The PDK used here is ASAP7 with modified .lib files: the timing, capacitance and power values were changed, while the .lef, .gds and wire RC files are unchanged. All results below are for the modified .lib, and differ from what the original PDK gives.

===== src/rtl/adder_arbiter.sv =====
// Round-robin front end that time-shares one pipelined adder among N_REQ requesters,
// tagging each issued operation so its sum is returned to the requester that sent it.
module adder_arbiter #(
  parameter int N_REQ   = 4,
  parameter int WIDTH   = 4,
  parameter int ADD_LAT = 1
) (
  input  logic                     clk,
  input  logic                     reset,
  input  logic [N_REQ-1:0]         req_valid,
  input  logic [N_REQ*WIDTH-1:0]   req_a,
  input  logic [N_REQ*WIDTH-1:0]   req_b,
  output logic [N_REQ-1:0]         req_ready,
  output logic [N_REQ-1:0]         rsp_valid,
  output logic [WIDTH:0]           rsp_c,
  output logic [WIDTH-1:0]         add_a,
  output logic [WIDTH-1:0]         add_b,
  output logic                     add_valid,
  input  logic [WIDTH:0]           add_c,
  output logic                     busy
);

  localparam int PTR_W = (N_REQ > 1) ? $clog2(N_REQ) : 1;
  localparam int DEPTH = ADD_LAT + 1;

  logic [PTR_W-1:0]            ptr_q, ptr_d;
  logic                        grant;
  logic [PTR_W-1:0]            gnt_id;
  logic [PTR_W-1:0]            scan_idx;
  int                          scan_sum;

  logic [WIDTH-1:0]            add_a_q, add_a_d;
  logic [WIDTH-1:0]            add_b_q, add_b_d;
  logic [DEPTH-1:0]            tag_vld_q, tag_vld_d;
  logic [DEPTH-1:0][PTR_W-1:0] tag_id_q, tag_id_d;
  logic [N_REQ-1:0]            rsp_valid_q, rsp_valid_d;
  logic [WIDTH:0]              rsp_c_q, rsp_c_d;

  // Arbitration: scan from ptr upward, wrapping modulo N_REQ; first valid requester wins.
  always_comb begin
    grant     = 1'b0;
    gnt_id    = '0;
    req_ready = '0;
    scan_sum  = 0;
    scan_idx  = '0;
    for (int k = 0; k < N_REQ; k++) begin
      scan_sum = int'(ptr_q) + k;
      if (scan_sum >= N_REQ) scan_sum = scan_sum - N_REQ;
      scan_idx = PTR_W'(scan_sum);
      if (!grant && !reset && req_valid[scan_idx]) begin
        grant  = 1'b1;
        gnt_id = scan_idx;
      end
    end
    if (grant) req_ready[gnt_id] = 1'b1;
  end

  always_comb begin
    ptr_d = ptr_q;
    if (grant) ptr_d = (int'(gnt_id) == N_REQ - 1) ? '0 : gnt_id + 1'b1;
  end

  // Issue stage: operands hold when idle so the adder input stays quiet.
  always_comb begin
    add_a_d = add_a_q;
    add_b_d = add_b_q;
    if (grant) begin
      add_a_d = req_a[int'(gnt_id)*WIDTH +: WIDTH];
      add_b_d = req_b[int'(gnt_id)*WIDTH +: WIDTH];
    end
  end

  // Tag stage 0 travels with add_valid; stage ADD_LAT lines up with add_c.
  always_comb begin
    tag_vld_d    = '0;
    tag_id_d     = '0;
    tag_vld_d[0] = grant;
    tag_id_d[0]  = gnt_id;
    for (int s = 1; s < DEPTH; s++) begin
      tag_vld_d[s] = tag_vld_q[s-1];
      tag_id_d[s]  = tag_id_q[s-1];
    end
  end

  always_comb begin
    rsp_valid_d = '0;
    rsp_c_d     = rsp_c_q;
    if (tag_vld_q[ADD_LAT]) begin
      rsp_valid_d[tag_id_q[ADD_LAT]] = 1'b1;
      rsp_c_d                        = add_c;
    end
  end

  always_ff @(posedge clk or posedge reset) begin
    if (reset) begin
      ptr_q       <= '0;
      add_a_q     <= '0;
      add_b_q     <= '0;
      tag_vld_q   <= '0;
      tag_id_q    <= '0;
      rsp_valid_q <= '0;
      rsp_c_q     <= '0;
    end else begin
      ptr_q       <= ptr_d;
      add_a_q     <= add_a_d;
      add_b_q     <= add_b_d;
      tag_vld_q   <= tag_vld_d;
      tag_id_q    <= tag_id_d;
      rsp_valid_q <= rsp_valid_d;
      rsp_c_q     <= rsp_c_d;
    end
  end

  assign add_a     = add_a_q;
  assign add_b     = add_b_q;
  assign add_valid = tag_vld_q[0];
  assign busy      = |tag_vld_q;
  assign rsp_valid = rsp_valid_q;
  assign rsp_c     = rsp_c_q;

endmodule


===== config.mk =====
export PLATFORM = asap7
export DESIGN_NAME = adder_arbiter
export DESIGN_NICKNAME = d
export VERILOG_FILES = /design/src/rtl/adder_arbiter.sv
export SDC_FILE = /design/constraint.sdc
export NUM_CORES = 1
export LEC_CHECK = 0
export BUFFER_PORTS_ARGS = -buffer_cell BUFx2_ASAP7_75t_R
export CAP_MARGIN = 20
export CELL_PAD_IN_SITES_DETAIL_PLACEMENT = 1
export CELL_PAD_IN_SITES_GLOBAL_PLACEMENT = 1
export CORE_ASPECT_RATIO = 1.25
export CORE_UTILIZATION = 39
export CORNER = TC
export CTS_CLUSTER_DIAMETER = 30
export DETAILED_ROUTE_END_ITERATION = 6
export PLACE_DENSITY_LB_ADDON = 0.1
export RECOVER_POWER = 50
export SYNTH_ARGS = -nofsm -noshare
export SYNTH_HDL_FRONTEND = slang
export SYNTH_SLANG_ARGS = --single-unit
export TC_NLDM_LIB_FILES = /design/modified/asap7sc7p5t_AO_RVT_TT_nldm_211120.lib /design/modified/asap7sc7p5t_INVBUF_RVT_TT_nldm_220122.lib /design/modified/asap7sc7p5t_OA_RVT_TT_nldm_211120.lib /design/modified/asap7sc7p5t_SIMPLE_RVT_TT_nldm_211120.lib /design/modified/asap7sc7p5t_SEQ_RVT_TT_nldm_220123.lib

===== constraint.sdc =====
# times in ps, capacitances in fF
create_clock -name clk -period 296 [get_ports clk]
set_input_delay 29.6 -clock clk [delete_from_list [all_inputs] [get_ports clk]]
set_output_delay 29.6 -clock clk [all_outputs]
set_load 5 [all_outputs]

===== asap7_excerpts/config.mk =====
# Excerpt of asap7/config.mk
# A value set with ?= is a default, which the design's own settings replace.
export DONT_USE_CELLS          = *x1p*_ASAP7* *xp*_ASAP7*
export DONT_USE_CELLS          += SDF* ICG*
export IO_PLACER_H             ?= M4
export IO_PLACER_V             ?= M5
export PLACE_DENSITY ?= 0.60
export MIN_ROUTING_LAYER       ?= M2
export MIN_CLK_ROUTING_LAYER   ?= M4
export MAX_ROUTING_LAYER       ?= M7

===== asap7_excerpts/tech.lef =====
# Excerpt of asap7/lef/asap7_tech_1x_201209.lef
LAYER M2
  TYPE ROUTING ;
  DIRECTION HORIZONTAL ;
  WIDTH 0.018 ;
  PITCH 0.045 0.036 ;
END M2
LAYER M3
  TYPE ROUTING ;
  DIRECTION VERTICAL ;
  PITCH 0.036 ;
  WIDTH 0.018 ;
END M3
LAYER M4
  TYPE ROUTING ;
  DIRECTION HORIZONTAL ;
  PITCH 0.048 ;
  WIDTH 0.024 ;
END M4
LAYER M5
  TYPE ROUTING ;
  DIRECTION VERTICAL ;
  PITCH 0.048 ;
  WIDTH 0.024 ;
END M5
LAYER M6
  TYPE ROUTING ;
  DIRECTION HORIZONTAL ;
  PITCH 0.064 ;
  WIDTH 0.032 ;
END M6
LAYER M7
  TYPE ROUTING ;
  DIRECTION VERTICAL ;
  PITCH 0.064 ;
  WIDTH 0.032 ;
  TYPE ROUTING ;
  DIRECTION VERTICAL ;
END M7
# Excerpt of asap7/lef/asap7sc7p5t_28_R_1x_220121a.lef
SITE asap7sc7p5t
  CLASS CORE ;
  SIZE 0.054 BY 0.270 ;
END asap7sc7p5t

===== asap7_excerpts/setRC.tcl =====
# Excerpt of asap7/setRC.tcl
# Resistance in kohm and capacitance in fF, per um of wire. Final timing uses extracted values instead.
set_layer_rc -layer M2 -resistance 4.62311E-02 -capacitance 1.84542E-01
set_layer_rc -layer M3 -resistance 3.63251E-02 -capacitance 1.53955E-01
set_layer_rc -layer M4 -resistance 2.03083E-02 -capacitance 1.89434E-01
set_layer_rc -layer M5 -resistance 1.93005E-02 -capacitance 1.71593E-01
set_layer_rc -layer M6 -resistance 1.18619E-02 -capacitance 1.76146E-01
set_layer_rc -layer M7 -resistance 1.25311E-02 -capacitance 1.47030E-01
set_wire_rc -signal -resistance 3.23151E-02 -capacitance 1.73323E-01
set_wire_rc -clock -resistance 5.13971E-02 -capacitance 1.44549E-01

===== asap7_excerpts/modified/cells.lib =====
/* modified .lib (not the original values) */
/* Excerpt of the modified library that the flow read. It holds, for a selection of cell families,
   the type with the most total area after synthesis (run 1). It also covers part of the worst setup
   path after layout (run 1). Some of that path's arcs have their delay table, with only the index
   points near the path's slews and loads. Where several tables fit an arc's edges, the slowest sets
   its delay; tables that set no delay on this path are left out. The other tables are samples, cut
   to their first index points. Units and nominal conditions, the same in each file, are given once.
   Everything else is left out. */
/* /design/modified/asap7sc7p5t_AO_RVT_TT_nldm_211120.lib (modified) */
library (asap7sc7p5t_AO_RVT_TT_nldm_211120) {
  delay_model : table_lookup;
  capacitive_load_unit (1,ff);
  leakage_power_unit : "1pW";
  time_unit : "1ps";
  voltage_unit : "1V";
  nom_voltage : 0.7;
  lu_table_template (delay_template_7x7_x1) {
    variable_1 : input_net_transition;
    variable_2 : total_output_net_capacitance;
  }
  power_lut_template (power_template_7x7_x1) {
    variable_1 : input_transition_time;
    variable_2 : total_output_net_capacitance;
  }
  cell (AO211x2_ASAP7_75t_R) {
    area : 0.23328;
    leakage_power () {
      value : 490.067;
    }
    pin (Y) {
      direction : output;
      function : "(A1 * A2) + (B) + (C)";
      internal_power () {
        related_pin : "C";
        when : "(!A1 * !A2 * !B)";
        rise_power (power_template_7x7_x1) {
          index_1 ("5, 10");
          index_2 ("1.44, 2.88");
          values ( \
            "0.127659, 0.134428", \
            "0.121415, 0.127995" \
          );
        }
      }
    }
    pin (A1) {
      direction : input;
      capacitance : 0.705629;
      rise_capacitance : 0.693986;
      fall_capacitance : 0.705629;
    }
    pin (A2) {
      direction : input;
      capacitance : 0.664864;
      rise_capacitance : 0.658939;
      fall_capacitance : 0.664864;
    }
    pin (B) {
      direction : input;
      capacitance : 0.639705;
      rise_capacitance : 0.62902;
      fall_capacitance : 0.639705;
    }
    pin (C) {
      direction : input;
      capacitance : 0.670698;
      rise_capacitance : 0.670698;
      fall_capacitance : 0.669276;
    }
  }
  cell (AO32x1_ASAP7_75t_R) {
    area : 0.11664;
    pin (Y) {
      direction : output;
      function : "(A1 * A2 * A3) + (B1 * B2)";
      timing () {
        related_pin : "B1";
        timing_sense : positive_unate;
        timing_type : combinational;
        when : "(A1 * A2 * !A3 * B2)";
        cell_fall (delay_template_7x7_x1) {
          index_1 ("10, 20");
          index_2 ("0.72, 1.44, 2.88");
          values ( \
            "22.7508, 25.4676, 29.7969", \
            "24.9965, 27.6434, 32.0502" \
          );
        }
      }
    }
    pin (A1) {
      direction : input;
      capacitance : 0.391871;
      rise_capacitance : 0.388839;
      fall_capacitance : 0.391871;
    }
    pin (A2) {
      direction : input;
      capacitance : 0.32516;
      rise_capacitance : 0.32516;
      fall_capacitance : 0.322282;
    }
    pin (A3) {
      direction : input;
      capacitance : 0.362955;
      rise_capacitance : 0.362955;
      fall_capacitance : 0.35962;
    }
    pin (B1) {
      direction : input;
      capacitance : 0.34558;
      rise_capacitance : 0.34558;
      fall_capacitance : 0.345569;
    }
    pin (B2) {
      direction : input;
      capacitance : 0.312884;
      rise_capacitance : 0.312884;
      fall_capacitance : 0.30847;
    }
  }
}
/* /design/modified/asap7sc7p5t_INVBUF_RVT_TT_nldm_220122.lib (modified) */
library (asap7sc7p5t_INVBUF_RVT_TT_nldm_211120) {
  lu_table_template (delay_template_7x7_x1) {
    variable_1 : input_net_transition;
    variable_2 : total_output_net_capacitance;
  }
  cell (BUFx2_ASAP7_75t_R) {
    area : 0.0729;
    leakage_power () {
      value : 317.873;
    }
    pin (Y) {
      direction : output;
      function : "A";
    }
    pin (A) {
      direction : input;
      capacitance : 0.373995;
      rise_capacitance : 0.373995;
      fall_capacitance : 0.373961;
    }
  }
  cell (BUFx6f_ASAP7_75t_R) {
    area : 0.1458;
    pin (Y) {
      direction : output;
      function : "A";
      timing () {
        related_pin : "A";
        timing_sense : positive_unate;
        timing_type : combinational;
        cell_fall (delay_template_7x7_x1) {
          index_1 ("10, 20");
          index_2 ("5.76, 11.52");
          values ( \
            "11.563, 13.7481", \
            "13.6178, 15.8031" \
          );
        }
      }
    }
    pin (A) {
      direction : input;
      capacitance : 0.842009;
      rise_capacitance : 0.841183;
      fall_capacitance : 0.842009;
    }
  }
  cell (INVx1_ASAP7_75t_R) {
    area : 0.04374;
    leakage_power () {
      value : 100.271;
    }
    pin (Y) {
      direction : output;
      function : "!A";
      timing () {
        related_pin : "A";
        timing_sense : negative_unate;
        timing_type : combinational;
        cell_fall (delay_template_7x7_x1) {
          index_1 ("20, 40");
          index_2 ("1.44, 2.88");
          values ( \
            "8.29207, 11.4091", \
            "11.05, 15.2416" \
          );
        }
      }
    }
    pin (A) {
      direction : input;
      capacitance : 0.626127;
      rise_capacitance : 0.626127;
      fall_capacitance : 0.625843;
    }
  }
}
/* /design/modified/asap7sc7p5t_OA_RVT_TT_nldm_211120.lib (modified) */
library (asap7sc7p5t_OA_RVT_TT_nldm_211120) {
  lu_table_template (delay_template_7x7_x1) {
    variable_1 : input_net_transition;
    variable_2 : total_output_net_capacitance;
  }
  power_lut_template (power_template_7x7_x1) {
    variable_1 : input_transition_time;
    variable_2 : total_output_net_capacitance;
  }
  cell (OA211x2_ASAP7_75t_R) {
    area : 0.11664;
    leakage_power () {
      value : 426.22;
    }
    pin (Y) {
      direction : output;
      function : "(A1 * B * C) + (A2 * B * C)";
      timing () {
        related_pin : "C";
        timing_sense : positive_unate;
        timing_type : combinational;
        when : "(A1 * A2 * B)";
        cell_fall (delay_template_7x7_x1) {
          index_1 ("10, 20, 40");
          index_2 ("1.44, 2.88");
          values ( \
            "34.7831, 38.4538", \
            "37.8936, 41.5603", \
            "44.7966, 48.4579" \
          );
        }
      }
      internal_power () {
        related_pin : "C";
        when : "(!A1 * A2 * B)";
        rise_power (power_template_7x7_x1) {
          index_1 ("5, 10, 20");
          index_2 ("1.44, 2.88");
          values ( \
            "0.122242, 0.126257", \
            "0.120962, 0.125068", \
            "0.12005, 0.123841" \
          );
        }
      }
    }
    pin (A1) {
      direction : input;
      capacitance : 0.346545;
      rise_capacitance : 0.343017;
      fall_capacitance : 0.346545;
    }
    pin (A2) {
      direction : input;
      capacitance : 0.367005;
      rise_capacitance : 0.366822;
      fall_capacitance : 0.367005;
    }
    pin (B) {
      direction : input;
      capacitance : 0.279607;
      rise_capacitance : 0.279607;
      fall_capacitance : 0.27516;
    }
    pin (C) {
      direction : input;
      capacitance : 0.287162;
      rise_capacitance : 0.287162;
      fall_capacitance : 0.281058;
    }
  }
}
/* /design/modified/asap7sc7p5t_SIMPLE_RVT_TT_nldm_211120.lib (modified) */
library (asap7sc7p5t_SIMPLE_RVT_TT_nldm_211120) {
  lu_table_template (delay_template_7x7_x1) {
    variable_1 : input_net_transition;
    variable_2 : total_output_net_capacitance;
  }
  cell (AND2x2_ASAP7_75t_R) {
    area : 0.08748;
    leakage_power () {
      value : 362.482;
    }
    pin (Y) {
      direction : output;
      function : "(A * B)";
      timing () {
        related_pin : "B";
        timing_sense : positive_unate;
        timing_type : combinational;
        cell_rise (delay_template_7x7_x1) {
          index_1 ("10, 20");
          index_2 ("1.44, 2.88");
          values ( \
            "16.8336, 19.7179", \
            "19.2721, 22.1351" \
          );
        }
      }
    }
    pin (A) {
      direction : input;
      capacitance : 0.343161;
      rise_capacitance : 0.343161;
      fall_capacitance : 0.333773;
    }
    pin (B) {
      direction : input;
      capacitance : 0.373689;
      rise_capacitance : 0.373478;
      fall_capacitance : 0.373689;
    }
  }
  cell (NAND2x1_ASAP7_75t_R) {
    area : 0.08748;
    leakage_power () {
      value : 129.554;
    }
    pin (Y) {
      direction : output;
      function : "(!A) + (!B)";
      timing () {
        related_pin : "A";
        timing_sense : negative_unate;
        timing_type : combinational;
        cell_rise (delay_template_7x7_x1) {
          index_1 ("5, 10, 20");
          index_2 ("0.72, 1.44");
          values ( \
            "8.09414, 10.4062", \
            "9.43215, 11.8201", \
            "12.2855, 14.6285" \
          );
        }
      }
    }
    pin (A) {
      direction : input;
      capacitance : 0.792146;
      rise_capacitance : 0.792146;
      fall_capacitance : 0.763177;
    }
    pin (B) {
      direction : input;
      capacitance : 0.792265;
      rise_capacitance : 0.791074;
      fall_capacitance : 0.792265;
    }
  }
  cell (NOR2x1_ASAP7_75t_R) {
    area : 0.08748;
    leakage_power () {
      value : 163.305;
    }
    pin (Y) {
      direction : output;
      function : "(!A * !B)";
      timing () {
        related_pin : "A";
        timing_sense : negative_unate;
        timing_type : combinational;
        cell_rise (delay_template_7x7_x1) {
          index_1 ("5, 10");
          index_2 ("0.72, 1.44, 2.88");
          values ( \
            "7.97669, 10.388, 15.1384", \
            "9.26898, 11.6994, 16.4744" \
          );
        }
      }
    }
    pin (A) {
      direction : input;
      capacitance : 1.0314;
      rise_capacitance : 0.992655;
      fall_capacitance : 1.0314;
    }
    pin (B) {
      direction : input;
      capacitance : 1.0477;
      rise_capacitance : 1.0477;
      fall_capacitance : 1.04515;
    }
  }
  cell (OR3x1_ASAP7_75t_R) {
    area : 0.08748;
    leakage_power () {
      value : 177.816;
    }
    pin (Y) {
      direction : output;
      function : "(A) + (B) + (C)";
    }
    pin (A) {
      direction : input;
      capacitance : 0.609254;
      rise_capacitance : 0.609254;
      fall_capacitance : 0.607094;
    }
    pin (B) {
      direction : input;
      capacitance : 0.569654;
      rise_capacitance : 0.557995;
      fall_capacitance : 0.569654;
    }
    pin (C) {
      direction : input;
      capacitance : 0.569948;
      rise_capacitance : 0.557202;
      fall_capacitance : 0.569948;
    }
  }
  cell (OR4x1_ASAP7_75t_R) {
    area : 0.10206;
    pin (Y) {
      direction : output;
      function : "(A) + (B) + (C) + (D)";
      timing () {
        related_pin : "B";
        timing_sense : positive_unate;
        timing_type : combinational;
        cell_fall (delay_template_7x7_x1) {
          index_1 ("5, 10, 20");
          index_2 ("0.72, 1.44");
          values ( \
            "28.1572, 31.4932", \
            "28.9913, 32.3359", \
            "30.7798, 34.1154" \
          );
        }
      }
    }
    pin (A) {
      direction : input;
      capacitance : 0.61406;
      rise_capacitance : 0.61406;
      fall_capacitance : 0.610273;
    }
    pin (B) {
      direction : input;
      capacitance : 0.568411;
      rise_capacitance : 0.557306;
      fall_capacitance : 0.568411;
    }
    pin (C) {
      direction : input;
      capacitance : 0.56421;
      rise_capacitance : 0.55314;
      fall_capacitance : 0.56421;
    }
    pin (D) {
      direction : input;
      capacitance : 0.584249;
      rise_capacitance : 0.571436;
      fall_capacitance : 0.584249;
    }
  }
  cell (TIEHIx1_ASAP7_75t_R) {
    area : 0.04374;
    leakage_power () {
      value : 1.79751;
    }
    pin (H) {
      direction : output;
      function : "1";
    }
  }
  cell (XNOR2x2_ASAP7_75t_R) {
    area : 0.16038;
    leakage_power () {
      value : 458.882;
    }
    pin (Y) {
      direction : output;
      function : "(A * B) + (!A * !B)";
      timing () {
        related_pin : "A";
        timing_sense : positive_unate;
        timing_type : combinational;
        when : "B";
        cell_rise (delay_template_7x7_x1) {
          index_1 ("5, 10");
          index_2 ("1.44, 2.88, 5.76");
          values ( \
            "17.205, 20.1086, 25.0949", \
            "18.1121, 21.0153, 26.0027" \
          );
        }
      }
    }
    pin (A) {
      direction : input;
      capacitance : 0.680859;
      rise_capacitance : 0.677875;
      fall_capacitance : 0.680859;
    }
    pin (B) {
      direction : input;
      capacitance : 0.658244;
      rise_capacitance : 0.658244;
      fall_capacitance : 0.585039;
    }
  }
}
/* /design/modified/asap7sc7p5t_SEQ_RVT_TT_nldm_220123.lib (modified) */
library (asap7sc7p5t_SEQ_RVT_TT_nldm_220123) {
  lu_table_template (delay_template_7x7) {
    variable_1 : input_net_transition;
    variable_2 : total_output_net_capacitance;
  }
  power_lut_template (passive_power_template_7x1) {
    variable_1 : input_transition_time;
  }
  cell (DFFASRHQNx1_ASAP7_75t_R) {
    area : 0.37908;
    leakage_power () {
      value : 810.84;
    }
    pin (QN) {
      direction : output;
      function : "IQN";
      timing () {
        related_pin : "CLK";
        timing_sense : non_unate;
        timing_type : rising_edge;
        cell_rise (delay_template_7x7) {
          index_1 ("20, 40");
          index_2 ("1.44, 2.88, 5.76");
          values ( \
            "40.0194, 45.561, 54.7281", \
            "43.6355, 49.1842, 58.3538" \
          );
        }
      }
    }
    pin (CLK) {
      direction : input;
      capacitance : 0.398093;
      rise_capacitance : 0.398093;
      fall_capacitance : 0.396543;
      internal_power () {
        when : "(!D * !RESETN * !SETN * !QN)";
        rise_power (passive_power_template_7x1) {
          index_1 ("5, 10, 20");
          values ( \
            "0.19759, 0.19544, 0.191829" \
          );
        }
      }
    }
    pin (D) {
      direction : input;
      capacitance : 0.483044;
      rise_capacitance : 0.483044;
      fall_capacitance : 0.480529;
    }
    pin (RESETN) {
      direction : input;
      capacitance : 0.636219;
      rise_capacitance : 0.636219;
      fall_capacitance : 0.634099;
    }
    pin (SETN) {
      direction : input;
      capacitance : 0.928327;
      rise_capacitance : 0.926426;
      fall_capacitance : 0.928327;
    }
    ff (IQN,IQNN) {
      clear : "!SETN";
      clocked_on : "CLK";
      next_state : "!D";
      preset : "!RESETN";
    }
  }
}

Results with the modified .lib:
# == Yosys cells after proc, flatten, opt, wreduce, memory -nomap -nowiden ==
# Cells that the tools add are included.
# op_classes
mux,27
shifts,2
n_reduce_logical,14
magnitude_cmp,12
eq_ne,1
n_addsub,8
# ops
cell,count
16-bit by 5-bit indexed part select with 4-bit output,2
"2-bit by 3-bit < comparator with 1-bit output, second input constant",6
2-bit two-way mux,9
1-bit two-way mux,10
"3-bit >= comparator, second input constant",3
1-bit logical AND,9
1-bit binary-select mux with 2-bit select,4
4-bit two-way mux,2
"2-bit by 1-bit subtractor with 2-bit output, second input constant",4
"2-bit by 2-bit adder with 3-bit output, second input constant",2
1-bit demux with 2-bit select,2
"2-bit by 1-bit >= comparator with 1-bit output, second input constant",2
1-bit zero test,4
"2-bit by 1-bit adder with 3-bit output, second input constant",1
"2-bit by 3-bit >= comparator with 1-bit output, second input constant",1
"2-bit by 1-bit adder with 2-bit output, second input constant",1
"2-bit by 1-bit == test with 1-bit output, second input constant",1
2-bit OR reduction,1
# totals
input_bits,43
out_inout_bits,23
reg_bits,25
elab_cells,72

# == Longest topological paths before layout ==
# Gate-level depths: netlist (run 1).
# depth
depth_word,23
ltp_mapped,10
mapped_depth_nobuf,7

# == Worst setup path after synthesis (run 1) ==
# OpenSTA, ideal clock, no wires.
# synth_timing
kind,register -> register
start,register ptr_q[1]
end,"register add_b_q[1], in the netlist add_b[1]"
path_stages_with_launch,10
n_path_buf,3
period_less_slack_ps,260.3
slack_ps,35.7
required_time_ps,291.6
setup_ps,4.4
arrival_ps,255.9
path_cell_list,DFFASRHQNx1 -> BUFx4f -> OA211x2 -> AO32x1 -> OR4x1 -> BUFx6f -> OA211x2 -> AO211x2 -> OA211x2 -> BUFx6f
# synth_between
elab_chain_cells,19
word_cells_on_any_way,42
classes_between,add/sub: 7; order compare: 4; shift: 1; mux: 20; reduce/logical: 10
# synth_rtl
element,line_no,text
"start, declared",26,"logic [PTR_W-1:0] ptr_q, ptr_d;"
"start signal, assigned",104,ptr_q <= ptr_d;
2-bit by 3-bit >= comparator with 1-bit output or 2-bit by 1-bit subtractor with 2-bit output (tied branches),48,if (scan_sum >= N_REQ) scan_sum = scan_sum - N_REQ;
2-bit two-way mux,48,
1-bit binary-select mux with 2-bit select,50,if (!grant && !reset && req_valid[scan_idx]) begin
1-bit two-way mux (not written as such),50,
1-bit logical AND,50,
1-bit two-way mux,50,
1-bit zero test,50,
1-bit logical AND (2 in series),50,
1-bit two-way mux,50,
1-bit zero test,50,
1-bit logical AND (2 in series),50,
1-bit two-way mux,50,
1-bit zero test,50,
1-bit logical AND (2 in series),50,
2-bit two-way mux,50,
16-bit by 5-bit indexed part select with 4-bit output,69,add_b_d = req_b[int'(gnt_id)*WIDTH +: WIDTH];
"end signal, assigned",98,add_b_q <= '0;
"end signal, assigned",106,add_b_q <= add_b_d;
"end, declared",33,"logic [WIDTH-1:0] add_b_q, add_b_d;"
# Several ways; a longest one is shown, not always the timed one. The select of a mux whose other input is x is not followed.
# A chain may end at the register's enable or synchronous reset.

# == Worst setup path after layout (run 1) ==
# layout_timing
start,register ptr_q[0]
end,output port req_ready[2]
# layout_between
elab_chain_cells,23
word_cells_on_any_way,47
classes_between,add/sub: 7; order compare: 6; mux: 23; reduce/logical: 11
# layout_rtl
element,line_no,text
2-bit by 3-bit >= comparator with 1-bit output or 2-bit by 1-bit subtractor with 2-bit output (tied branches),48,
2-bit two-way mux,48,
1-bit binary-select mux with 2-bit select,50,
1-bit two-way mux (not written as such),50,
1-bit logical AND,50,
1-bit two-way mux,50,
1-bit zero test,50,
1-bit logical AND (2 in series),50,
[5 not listed],--,
1-bit zero test,50,
1-bit logical AND (2 in series),50,
2-bit two-way mux,50,
2-bit by 3-bit < comparator with 1-bit output (not written as such) or 2-bit by 1-bit >= comparator with 1-bit output (tied branches),55,if (grant) req_ready[gnt_id] = 1'b1;
1-bit logical AND (not written as such),55,
1-bit two-way mux (not written as such),55,
1-bit demux with 2-bit select,55,
4-bit two-way mux *,55,
"end, declared",13,"output logic [N_REQ-1:0] req_ready,"
# Every way passes the cells marked *; elsewhere a longest branch is shown, timed or not. The select of a mux whose other input is x is not followed.

# == The excerpt's cells in the synthesized netlist (run 1) ==
# synth_cell_usage
cell_type,count,total_area_um2
DFFASRHQNx1,25,9.477
OA211x2,27,3.149
AO211x2,8,1.866
AND2x2,16,1.400
INVx1,31,1.356
NAND2x1,14,1.225
BUFx2,15,1.094
NOR2x1,5,0.437
BUFx6f,2,0.292
OR3x1,3,0.262
XNOR2x2,1,0.160
AO32x1,1,0.117
OR4x1,1,0.102
TIEHIx1,1,0.044
other types (13),36,3.703
total,186,24.684

# == Worst setup path after layout (run 1), arc by arc ==
# Loads are pin plus wire capacitance. Wire resistance can move a delay away from a plain table lookup.
# layout_path_start
kind,register -> output
launch_clk_at_ps,26.2
# layout_arcs
cell_type,arc,edges,input_wire_delay_ps,input_transition_ps,fanout,load_cap_fF,cell_delay_ps,t_out_ps
DFFASRHQNx1,CLK -> QN,rise -> rise,0.0,21.5,5,3.03,46.2,72.5
INVx1,A -> Y,rise -> fall,0.2,26.8,5,2.52,11.8,84.5
OA211x2,C -> Y,fall -> fall,0.1,14.4,2,1.43,36.1,120.7
AO32x1,B1 -> Y,fall -> fall,0.1,13.8,4,2.40,29.2,149.9
OR4x1,B -> Y,fall -> fall,0.1,18.2,1,1.11,32.2,182.2
BUFx6f,A -> Y,fall -> fall,0.1,13.7,18,8.19,12.5,194.9
OAI21x1,B -> Y,fall -> rise,0.8,9.5,1,0.95,7.1,202.8
BUFx6f,A -> Y,rise -> rise,0.1,18.0,11,9.38,13.7,216.6
AND2x2,B -> Y,rise -> rise,0.9,11.4,2,1.09,16.5,234.0
BUFx2,A -> Y,rise -> rise,0.1,8.1,1,5.12,15.0,249.1
# layout_path_end
arrival_ps,249.5
required_time_ps,266.4
slack_ps,16.9

Results with the modified .lib:
==> summary.md, run 1 <==
| Metric | Value |
|---|---|
| Clk root buf | BUFx2 |
| M3 wire len | 246 µm |
| Area of the core | 61.1 µm² |
| Vias in the first global route | 1937 |
| Total wire length | 528 µm |
| CTS buffer count | 3 |
| Worst Path Arrival | 250 ps |
| # H-tree levels | 1 |
| Max Freq | 3580 MHz |
| Slowest stage cell, crit path | DFFASRHQNx1 |
| Min Tclk post-route | 279 ps |
| RePlAce Congestion | 0.531 |
| Maximum clock insertion buffer count | 2 |
| RSZ-0062 raised after global routing | false |
| Diodes inserted | 0 |
| Worst path required time | 266 ps |
| Post-synth top area cell | DFFASRHQNx1 |
| Syn Std Cell Area | 24.7 µm² |
| M2 wire length | 194 µm |
| WP buf/inv | 4 |
| Final worst setup slack | 16.9 ps |
| Crit path kind | reg2out |
| Row count | 32 |
| Register area share after synthesis | 0.384 |
| CP top delay family | compound AO/OA/AOI/OAI gates |
| Gr ovfl total | 0 |
| 1st-iter DRT viols | 50 |
| Chip Width | 9.12 µm |
| CTS tree | done |
| Starting Density | 0.404 |
| CTS clock-pin slew for the worst setup and hold paths | 22 ps |
| Max-cap viol count | 0 |
| Placed cells | 325 |
| Post-cts resize count | 0 |
| Crit-path max FO | 18 |
| Routed Antenna Nets | 0 |
| Top post-synthesis cells by area | DFFASRHQNx1 38%, OA211x2 13%, AO211x2 7.6%, AND2x2 5.7%, INVx1 5.5% |
| CP startpoint kind | register |
| Netlist cell types | 27 |
| Drt wl/cell | 1.60 µm |
| P&R area growth vs syn | 29.9% |
| First-pass GRT wire length | 843 µm |
| Power Density | 22000 nW/µm² |
| Die Y | 10.9 µm |
| Non-filler cells, final | 331 |
| Relative slew slack | 0.783 |
| Largest net degree at the start of global routing | 32 |
| Worst path cell trace | INVx1 -> OA211x2 -> AO32x1 -> OR4x1 -> BUFx6f -> OAI21x1 -> BUFx6f -> AND2x2 -> BUFx2 |
| CP endpoint kind | primary output |
| LEAKAGE | 52.4 nW |
| Total track usage | 0.0659 |
| Synthesis Warnings | 1 |
| Mean number of vias per cell | 5.76 |
| Hold Fails Final Rpt | 0 |
| HP Class | in2reg |
| Setup violators final | 0 |
| PortBufs | 65 |
| Power Total | 707 µW |
| Final HPWL from detailed placement | 422 µm |
| Final setup TNS | 0 ps |
| Routed wl M4 | 56 µm |
| Worst-Margin Slew | 69.4 ps |
| FF-to-FF setup slack | 41 ps |
| Clk sink count | 25 |
| Delay of the slowest critical-path stage | 46 ps |
| Mapped Cells | 186 |
| Synth top area share | 0.384 |
| Cell mode on critical path | BUFx6f |
| Total Nets Final | 311 |
| Max-slew violation count | 0 |
| # fillers | 486 |
| Skew final | 2.69 ps |
| Worst skew pair latency | 26 ps |
| Synth Register Bits | 25 |
| Post-Place Worst Slack | 7.77 ps |
| Proportion of layout cells with a drive suffix above 1 | 0.502 |
| Period utilization | 0.943 |
| IO Count | 66 |
| Status | complete, no violations |
| Vias | 1905 |
| Mean Syn Cell Area | 0.133 µm² |
| DIE AREA | 99.3 µm² |
| DRC viols | 0 |
| Detailed Routing Iterations Pass 1 | 4 |
| VDD IR max | 3730 µV |
kinds of logic (layout without fill, tap and decap cells):
group                     Yosys count  after routing  synth area share
DFF                                25             25             0.384
buffers and inverters              53            109             0.132
other                               1             25           0.00177
xor gates and xnor gates            1              1           0.00650
AOI/OAI and AO/OA                  61             62             0.314
and+or+nand+nor                    45             45             0.162
final timing paths:
kind                                     end   startpoint  depth (start not counted)
worst max-delay path            req_ready[2]     ptr_q[0]                          9
worst min-delay path                rsp_c[2]     add_c[2]                          2
worst max register to register      add_b[1]     ptr_q[0]                          8
worst min register to register   tag_id_q[2]  tag_id_d[2]                          1
max in group asynchronous           rsp_c[3]        reset                          3
min in group asynchronous           ptr_q[0]        reset                          3
state kept, by name (all words and copies together) (netlist names):
name,count
rsp_valid,4
add_b,4
add_a,4
ptr_q,2
rsp_c,5
tag_id_q,2
tag_vld_q,2
tag_id_d,2
through the flow:
step                hold WS (ps)   util  cell area, µm²
floorplan                   22.8      -            25.7
global placement            29.2  0.516            31.6
detailed placement          29.5  0.516            31.6
CTS                         12.3  0.526            32.1
global route                13.4  0.525            32.1
finish                      15.5  0.525            32.1
where the power goes:
group	internal, mW	switching, mW
Clock	0.0129	0.0249
Combinational	0.222	0.289
Sequential	0.129	0.0289
Total	0.364	0.343
cells in the final DEF, fill, tap and decap left out, types with 4 or more instances in the layout:
cell         synthesis  routed
BUFx2               15      69
INVx1               31      31
OA211x2             27      27
DFFASRHQNx1         25      25
TIEHIx1              1      25
AND2x2              16      16
AO21x1              15      15
NAND2x1             14      14
AO211x2              8       8
BUFx6f               2       7
NOR2x1               5       5
AND3x1               4       4
area by class of cell:
class | instances | area (µm²) | area share
Multi-Input combinational cell | 108 | 12.0 | 0.375
Clock buffer | 4 | 0.321 | 0.0100
Inverter | 32 | 1.46 | 0.0455
Sequential cell | 25 | 9.48 | 0.295
Timing Repair Buffer | 73 | 5.83 | 0.182
Tie cell | 25 | 1.09 | 0.0341
Tap cell | 64 | 1.87 | 0.0582
per-layer routing:
metal  part of all wire  GRT usage  vias to the layer above
M1                    -          -                      760
M2                 0.37      0.135                     1008
M3                 0.47      0.130                      106
M4                 0.11     0.0276                       31
M5                0.055     0.0305                        0
M6                    0          0                        0
M7                    0          0                        -
worst reg2reg max path, stage by stage (launching register included):
cell         delay (ps)
DFFASRHQNx1          46
INVx1                12
OA211x2              36
AO32x1               29
OR4x1                32
BUFx6f               13
OA211x2              34
AO211x2              18
OA211x2              31
synth_stat cells:
library cell,count
AND2x2,16
AND3x1,4
AND4x1,1
AND5x1,1
AO211x2,8
AO21x1,15
AO21x2,1
AO221x2,1
AO32x1,1
AOI211x1,1
AOI22x1,3
BUFx2,15
BUFx3,2
BUFx4f,2
BUFx6f,2
DFFASRHQNx1,25
INVx1,31
INVx5,1
NAND2x1,14
NOR2x1,5
OA211x2,27
OA21x2,2
OAI21x1,2
OR3x1,3
OR4x1,1
TIEHIx1,1
XNOR2x2,1
timing repair:
item / 4_1_cts / 5_1_grt
endpoints found under the setup margin: 4 / 0
hold buffers: 0 / 0
setup buffers: 1 / 0
No activity file was read; power rests on OpenSTA's default activity.
==> run 2, diff against run 1 <==
--- a/config.mk
+++ b/config.mk
@@ -9,11 +9,12 @@
 export CAP_MARGIN = 20
 export CELL_PAD_IN_SITES_DETAIL_PLACEMENT = 1
 export CELL_PAD_IN_SITES_GLOBAL_PLACEMENT = 1
-export CORE_ASPECT_RATIO = 1.25
+export CORE_ASPECT_RATIO = 0.8
 export CORE_UTILIZATION = 39
 export CORNER = TC
 export CTS_CLUSTER_DIAMETER = 30
 export DETAILED_ROUTE_END_ITERATION = 6
+export GPL_TIMING_DRIVEN = 1
 export PLACE_DENSITY_LB_ADDON = 0.1
 export RECOVER_POWER = 50
 export SYNTH_ARGS = -nofsm -noshare
Results with the modified .lib:
==> run 2 against run 1 <==
  * Clock-buffer cell count is 1 lower
  * Worst hold slack lost 3.0 ps
  * Cell count shrank 3.0%
  * Combinational power rose by 4.5%
  * Clock skew up 0.20 ps
  * Final area unchanged
  * First-iteration DRC count fell by 6.0%
  * Register-to-register slack got worse by 2 ps
  * Non-clock buffer count rose by 3
  * Sequential share of layout area is the same
  * Largest cell class unchanged
  * Largest power group unchanged
==> summary.md, run 2 (synthesis results as in run 1) <==
| Metric | Value |
|---|---|
| Status | complete, no violations |
| Clk sink count | 25 (unchanged) |
| Critical Path End | req_ready[0] |
| Area of the core | 62.2 µm² (+1.7%) |
| CP startpoint | ptr_q[0] |
| Worst r2r dst | add_b[2] |
| IO Count | 66 (unchanged) |
| P&R area growth vs syn | 29.9% (unchanged) |
| VDD IR max | 5010 µV (+34%) |
| Hold Fails Final Rpt | 0 (unchanged) |
| Worst path cell trace | BUFx6f -> AND2x2 -> AO21x1 -> AOI22x1 -> AND5x1 -> AOI211x1 -> BUFx6f -> NAND2x2 -> NOR2x1 -> BUFx2 |
| Crit path kind | reg2out |
| Power Total | 730 µW (+3.3%) |
| Max-cap viol count | 0 (unchanged) |
| Row count | 26 (-19%) |
| Min Tclk post-route | 276 ps (-3.34 ps) |
| Crit. path cell count | 10 (+1) |
| Skew final | 2.89 ps (+0.204 ps) |
| LEAKAGE | 53.7 nW (+2.5%) |
| Delay of the slowest critical-path stage | 42 ps (-4 ps) |
| Fin util | 0.516 (-0.00886) |
| Period utilization | 0.932 (-0.0113) |
| Detailed Routing Iterations Pass 1 | 2 (-2) |
| Setup violators final | 0 (unchanged) |
| Power Density | 22800 nW/µm² (+3.3%) |
| First-pass GRT wire length | 878 µm (+4.2%) |
| Vias | 1934 (+1.5%) |
| DRC viols | 0 (unchanged) |
| Most frequent cells in the layout | 69 x BUFx2, 31 x INVx1, 27 x OA211x2, 25 x DFFASRHQNx1, 25 x TIEHIx1 |
| Reg-to-reg startpoint | ptr_q[1] |
| CP endpoint kind | primary output |
| PortBufs | 65 (unchanged) |
| Number of flip-flops in the largest register | 5 (unchanged) |
| CP top delay family | simple AND/OR/NAND/NOR gates |
| WP buf/inv | 3 (-1) |
| Proportion of layout cells with a drive suffix above 1 | 0.513 (+0.0111) |
| Crit-path max FO | 12 (-6) |
| Starting Density | 0.397 (-0.00682) |
| Max-slew violation count | 0 (unchanged) |
| Worst skew pair latency | 28 ps (+2 ps) |
| # H-tree levels | 1 (unchanged) |
| RSZ-0062 raised after global routing | false |
| # fillers | 480 (-1.2%) |
| Final HPWL from detailed placement | 435 µm (+3.2%) |
| Worst path required time | 266 ps (about the same) |
| Vias in the first global route | 1962 (+1.3%) |
| Total track usage | 0.0689 (+0.00297) |
| Relative slew slack | 0.761 (-0.0216) |
| Total Nets Final | 313 (+0.64%) |
| Drt wl/cell | 1.71 µm (+7.4%) |
| CP startpoint kind | register |
| Clk root buf | BUFx2 |
| R2R depth | 9 (+1) |
| CTS tree | done |
| Worst Path Arrival | 246 ps (-3 ps) |
| Mean number of vias per cell | 6.02 (+4.7%) |
| DIE AREA | 99.3 µm² (unchanged) |
| CTS clock-pin slew for the worst setup and hold paths | 25 ps (+3 ps) |
| Total wire length | 550 µm (+4.2%) |
| Largest net degree at the start of global routing | 32 (unchanged) |
| Worst-case hold slack | 12.5 ps (-3.00 ps) |
| Diodes inserted | 0 (unchanged) |
| Routed Antenna Nets | 0 (unchanged) |
| Worst-Margin Slew | 76.3 ps (+6.92 ps) |
| Dpl cell area | 31.5 µm² (-0.18%) |
| Commonest non-fill, non-tap cell in the layout | BUFx2 |
| FF-to-FF setup slack | 38 ps (-2 ps) |
| Post-layout instance area | 32.1 µm² (unchanged) |
| Cell mode on critical path | BUFx6f |
| Die Y | 9.12 µm (-16%) |
| Slowest stage cell, crit path | DFFASRHQNx1 |
| Gr ovfl total | 0 (unchanged) |
| RePlAce Congestion | 0.556 (+4.6%) |
| Max Freq | 3630 MHz (+1.2%) |
| CTS buffer count | 3 (unchanged) |
| Maximum clock insertion buffer count | 2 (unchanged) |
| Chip Width | 10.9 µm (+20%) |
| HP Class | in2reg |
| Final setup TNS | 0 ps (unchanged) |
| 1st-iter DRT viols | 47 (-6.0%) |
## run 2: worst min-delay path by stage
stage	depth (start not counted)	start	slack [ps]	endpoint
6_report	2	add_c[4]	12	rsp_c[4]
5_1_grt	2	add_c[2]	10	rsp_c[2]
4_1_cts	3	reset	11	ptr_q[1]
3_5_place_dp	1	tag_id_d[2]	30	tag_id_q[2]
3_3_place_gp	1	tag_id_d[2]	29	tag_id_q[2]
2_1_floorplan	1	reset	23	add_a[0]
## run 2: final cells by class
class,count,area (µm²),share of cell area
clock buffer,3,0.219,0.00682
clock inverter,1,0.0729,0.00227
inverter,32,1.46,0.0455
multi-input combinational,107,12.0,0.373
sequential,25,9.48,0.295
tap,52,1.52,0.0473
tie,25,1.09,0.0341
timing repair buffer,76,6.27,0.195
## run 2: power by group
| part | switching [mW] | internal (mW) |
|---|---|---|
| logic | 0.296 | 0.238 |
| registers | 0.0282 | 0.128 |
| clock network | 0.0296 | 0.00937 |
| total | 0.354 | 0.376 |
## run 2: repair_timing
action	in CTS	in global routing
endpoints found under the hold margin	0	0
setup endpoints to repair	0	3
hold buffers	0	0
gates resized for setup	0	1
setup buffers	0	2
## run 2: worst register-to-register path: cells and delay by family (launching register included)
kind                   cells  stage delay (ps)
buffers and inverters      2               27
AO/OA/AOI/OAI              4              114
flip-flops                 1               47
AND/OR/NAND/NOR            3               65
## run 2: per-stage QoR
stage	std cells	worst slack [ps]
after global placement	315	36.6
after CTS	319	0.136
final	321	20.2
after detailed placement	315	33.4
after global routing	321	9.19
after floorplan	210	35.7
## run 2: per-layer routing
| metal | up-vias | part of all wire | global-route usage | wire length, µm |
|---|---|---|---|---|
| M1 | 762 | - | - | - |
| M5 | 0 | 0.053 | 0.0219 | 29 |
| M2 | 1033 | 0.40 | 0.141 | 218 |
| M3 | 103 | 0.47 | 0.141 | 256 |
| M7 | - | 0 | 0 | 0 |
| M6 | 0 | 0 | 0 | 0 |
| M4 | 36 | 0.082 | 0.0302 | 45 |
==> run 3, diff against run 2 <==
--- a/config.mk
+++ b/config.mk
@@ -5,12 +5,13 @@
 export SDC_FILE = /design/constraint.sdc
 export NUM_CORES = 1
 export LEC_CHECK = 0
+export ABC_AREA = 1
 export BUFFER_PORTS_ARGS = -buffer_cell BUFx2_ASAP7_75t_R
 export CAP_MARGIN = 20
 export CELL_PAD_IN_SITES_DETAIL_PLACEMENT = 1
 export CELL_PAD_IN_SITES_GLOBAL_PLACEMENT = 1
 export CORE_ASPECT_RATIO = 0.8
-export CORE_UTILIZATION = 39
+export CORE_UTILIZATION = 41
 export CORNER = TC
 export CTS_CLUSTER_DIAMETER = 30
 export DETAILED_ROUTE_END_ITERATION = 6
Results with the modified .lib:
==> run 3 against run 2 <==
  * Worst hold slack improved by 0.95 ps
  * Clock skew increased by 0.41 ps
  * Critical path depth increased by 3
  * Synthesized area increased by 19%
  * Via count increased by 10%
  * Critical path type unchanged
  * Largest cell class unchanged
  * Highest routed layer unchanged
==> summary.md, run 3 <==
| Metric | Value |
|---|---|
| Mean Syn Cell Area | 0.134 µm² (+0.63%) |
| Synth top area share | 0.323 (-0.0614) |
| Die Y | 9.57 µm (+5.0%) |
| Post-synth top area cell | DFFASRHQNx1 |
| RePlAce Congestion | 0.509 (-8.4%) |
| Relative slew slack | 0.659 (-0.102) |
| Commonest non-fill, non-tap cell in the layout | BUFx2 |
| Mean number of vias per cell | 5.85 (-3.0%) |
| Hold Fails Final Rpt | 0 (unchanged) |
| First-pass GRT wire length | 970 µm (+10%) |
| Skew final | 3.31 ps (+0.415 ps) |
| Area of the core | 68.5 µm² (+10%) |
| # H-tree levels | 1 (unchanged) |
| Netlist cell types | 27 (unchanged) |
| M4 Resource Use GR | 0.0119 (-0.0183) |
| RSZ-0062 raised after global routing | false |
| Crit path kind | reg2out |
| Most frequent cell after synthesis | INVx1 |
| Status | complete, no violations |
| PortBufs | 65 (unchanged) |
| Number of flip-flops in the largest register | 5 (unchanged) |
| Chip Width | 11.5 µm (+5.2%) |
| Post-cts resize count | 0 (unchanged) |
| Min Tclk post-route | 271 ps (-4.68 ps) |
| 1st-iter DRT viols | 63 (+34%) |
| Synth top cells by count | 36 x INVx1, 27 x NAND2x1, 27 x OAI21x1 |
| Final setup TNS | 0 ps (unchanged) |
| IO Count | 66 (unchanged) |
| Max-slew violation count | 0 (unchanged) |
| Total Nets Final | 354 (+13%) |
| LEAKAGE | 53.8 nW (+0.22%) |
| Diodes inserted | 0 (unchanged) |
| Routed Antenna Nets | 0 (unchanged) |
| CP endpoint kind | primary output |
| Gr ovfl total | 0 (unchanged) |
| Max Freq | 3690 MHz (+1.7%) |
| Row count | 27 (+3.8%) |
| R2R depth | 10 (+1) |
| Top post-synthesis cells by area | DFFASRHQNx1 32%, NAND3x1 12%, OAI21x1 11%, AOI21x1 9.9%, NAND2x1 8.0% |
| DRC viols | 0 (unchanged) |
| Worst Path Arrival | 242 ps (-5 ps) |
| Max-cap viol count | 0 (unchanged) |
| Period utilization | 0.916 (-0.0158) |
| Crit-path max FO | 9 (-3) |
| Clk sink count | 25 (unchanged) |
| Routing usage on M3 | 0.120 (-0.0210) |
| Worst path required time | 266 ps (about the same) |
| Synth Register Bits | 25 (unchanged) |
| Total wire length | 586 µm (+6.5%) |
| Synthesis Warnings | 1 (unchanged) |
| HP Class | in2reg |
| Most frequent cells in the layout | 69 x BUFx2, 36 x INVx1, 27 x NAND2x1, 27 x OAI21x1 |
| Drt wl/cell | 1.61 µm (-6.0%) |
| GRT M2 Usage | 0.168 (+0.0262) |
| CTS clock-pin slew for the worst setup and hold paths | 24 ps (about the same) |
| CP startpoint kind | register |
| Setup violators final | 0 (unchanged) |
| Most common flop cell mapped by yosys | DFFASRHQNx1 |
| Vias in the first global route | 2125 (+8.3%) |
| Post-Place Worst Slack | 40.5 ps (+7.14 ps) |
| DIE AREA | 110 µm² (+10%) |
| Hold depth | 2 (unchanged) |
| CTS tree | done |
| Register area share after synthesis | 0.323 (-0.0614) |
| Largest net degree at the start of global routing | 30 (-6.3%) |
| VDD IR max | 6950 µV (+39%) |
| Mapped Cells | 220 (+18%) |
| P&R area growth vs syn | 25.8% |
| Async set-reset flop share out of synthesis | 1.00 (unchanged) |
| Fin util | 0.539 (+0.0234) |
| Final worst setup slack | 24.9 ps (+4.68 ps) |
| Power Density | 24900 nW/µm² (+9.4%) |
| CTS buffer count | 3 (unchanged) |
| Detailed Routing Iterations Pass 1 | 2 (unchanged) |
| Vias | 2128 (+10%) |
| Proportion of layout cells with a drive suffix above 1 | 0.319 (-0.194) |
| Worst skew pair latency | 27 ps (about the same) |
| Maximum clock insertion buffer count | 2 (unchanged) |
| Final HPWL from detailed placement | 481 µm (+10%) |
| Total track usage | 0.0681 (-0.000766) |
| Syn Std Cell Area | 29.4 µm² (+19%) |
| Worst-Margin Slew | 109 ps (+32.7 ps) |
| Clk root buf | BUFx2 |
| Starting Density | 0.429 (+0.0319) |
| Gr busiest metal | M2 |
[run 3: repair_timing]
action                     CTS  global route
setup buffers                0             3
hold buffers                 0             0
setup endpoints to repair    0             1
[run 3: stage by stage]
stage / instances / power [mW] / cell area, µm² / hold WS, ps
after CTS: 361 / 0.902 / 36.6 / 12.6
after floorplan: 244 / 0.755 / 30.4 / 28.8
after detailed placement: 357 / 0.866 / 36.3 / 29.3
final: 364 / 0.920 / 36.9 / 13.4
after global placement: 357 / 0.860 / 36.3 / 29.1
after global routing: 364 / 0.969 / 36.9 / 11.5
[run 3: cells by family (layout without fill, tap and decap cells)]
kind of cell | after synthesis | after routing | share of synthesized area
other | 1 | 25 | 0.00149
and+or+nand+nor | 80 | 80 | 0.326
AOI/OAI and AO/OA | 60 | 60 | 0.234
buffers and inverters | 53 | 119 | 0.110
xor gates and xnor gates | 1 | 1 | 0.00596
DFF | 25 | 25 | 0.323
[run 3: report_power, final]
part / total (mW) / leakage [nW] / internal, mW / switching (mW)
clock: 0.0361 / 0.577 / 0.00896 / 0.0272
sequential: 0.147 / 12.1 / 0.126 / 0.0216
combinational: 0.736 / 41.2 / 0.250 / 0.486
[run 3: cell type report]
cell class | count | area, µm²
Timing Repair Buffer | 74 | 5.98
Tie cell | 25 | 1.09
Clock buffer | 3 | 0.219
Clock inverter | 1 | 0.0583
Fill cell | 519 | 31.6
Sequential cell | 25 | 9.48
Multi-Input combinational cell | 141 | 16.6
Inverter | 41 | 1.92
Tap cell | 54 | 1.57
[run 3: worst max-delay path, cell delays in order (launching register included)]
cell,delay (ps)
DFFASRHQNx1,39
BUFx6f,13
INVx3,8
NAND2x1,11
AOI21x1,12
INVx1,6
AOI21x1,19
AOI211x1,23
NAND3x1,22
INVx1,11
NOR2x2,12
NAND2x1,10
NOR2x1,8
BUFx2,15
[run 3: path summary, 6_finish.rpt]
check	start	endpoint	slack, ps
max in group asynchronous	reset	add_a[0]	248
worst min-delay path	add_c[2]	rsp_c[2]	13
min in group asynchronous	reset	ptr_q[1]	24
worst min register to register	tag_id_d[2]	tag_id_q[2]	28
worst max register to register	ptr_q[1]	add_a[1]	41
worst max-delay path	ptr_q[0]	req_ready[0]	25
[run 3: routing by layer]
| layer | vias to the layer above | wire, µm |
|---|---|---|
| M5 | 0 | 42 |
| M7 | - | 0 |
| M6 | 0 | 0 |
| M3 | 90 | 255 |
| M1 | 848 | - |
| M2 | 1153 | 254 |
| M4 | 37 | 33 |
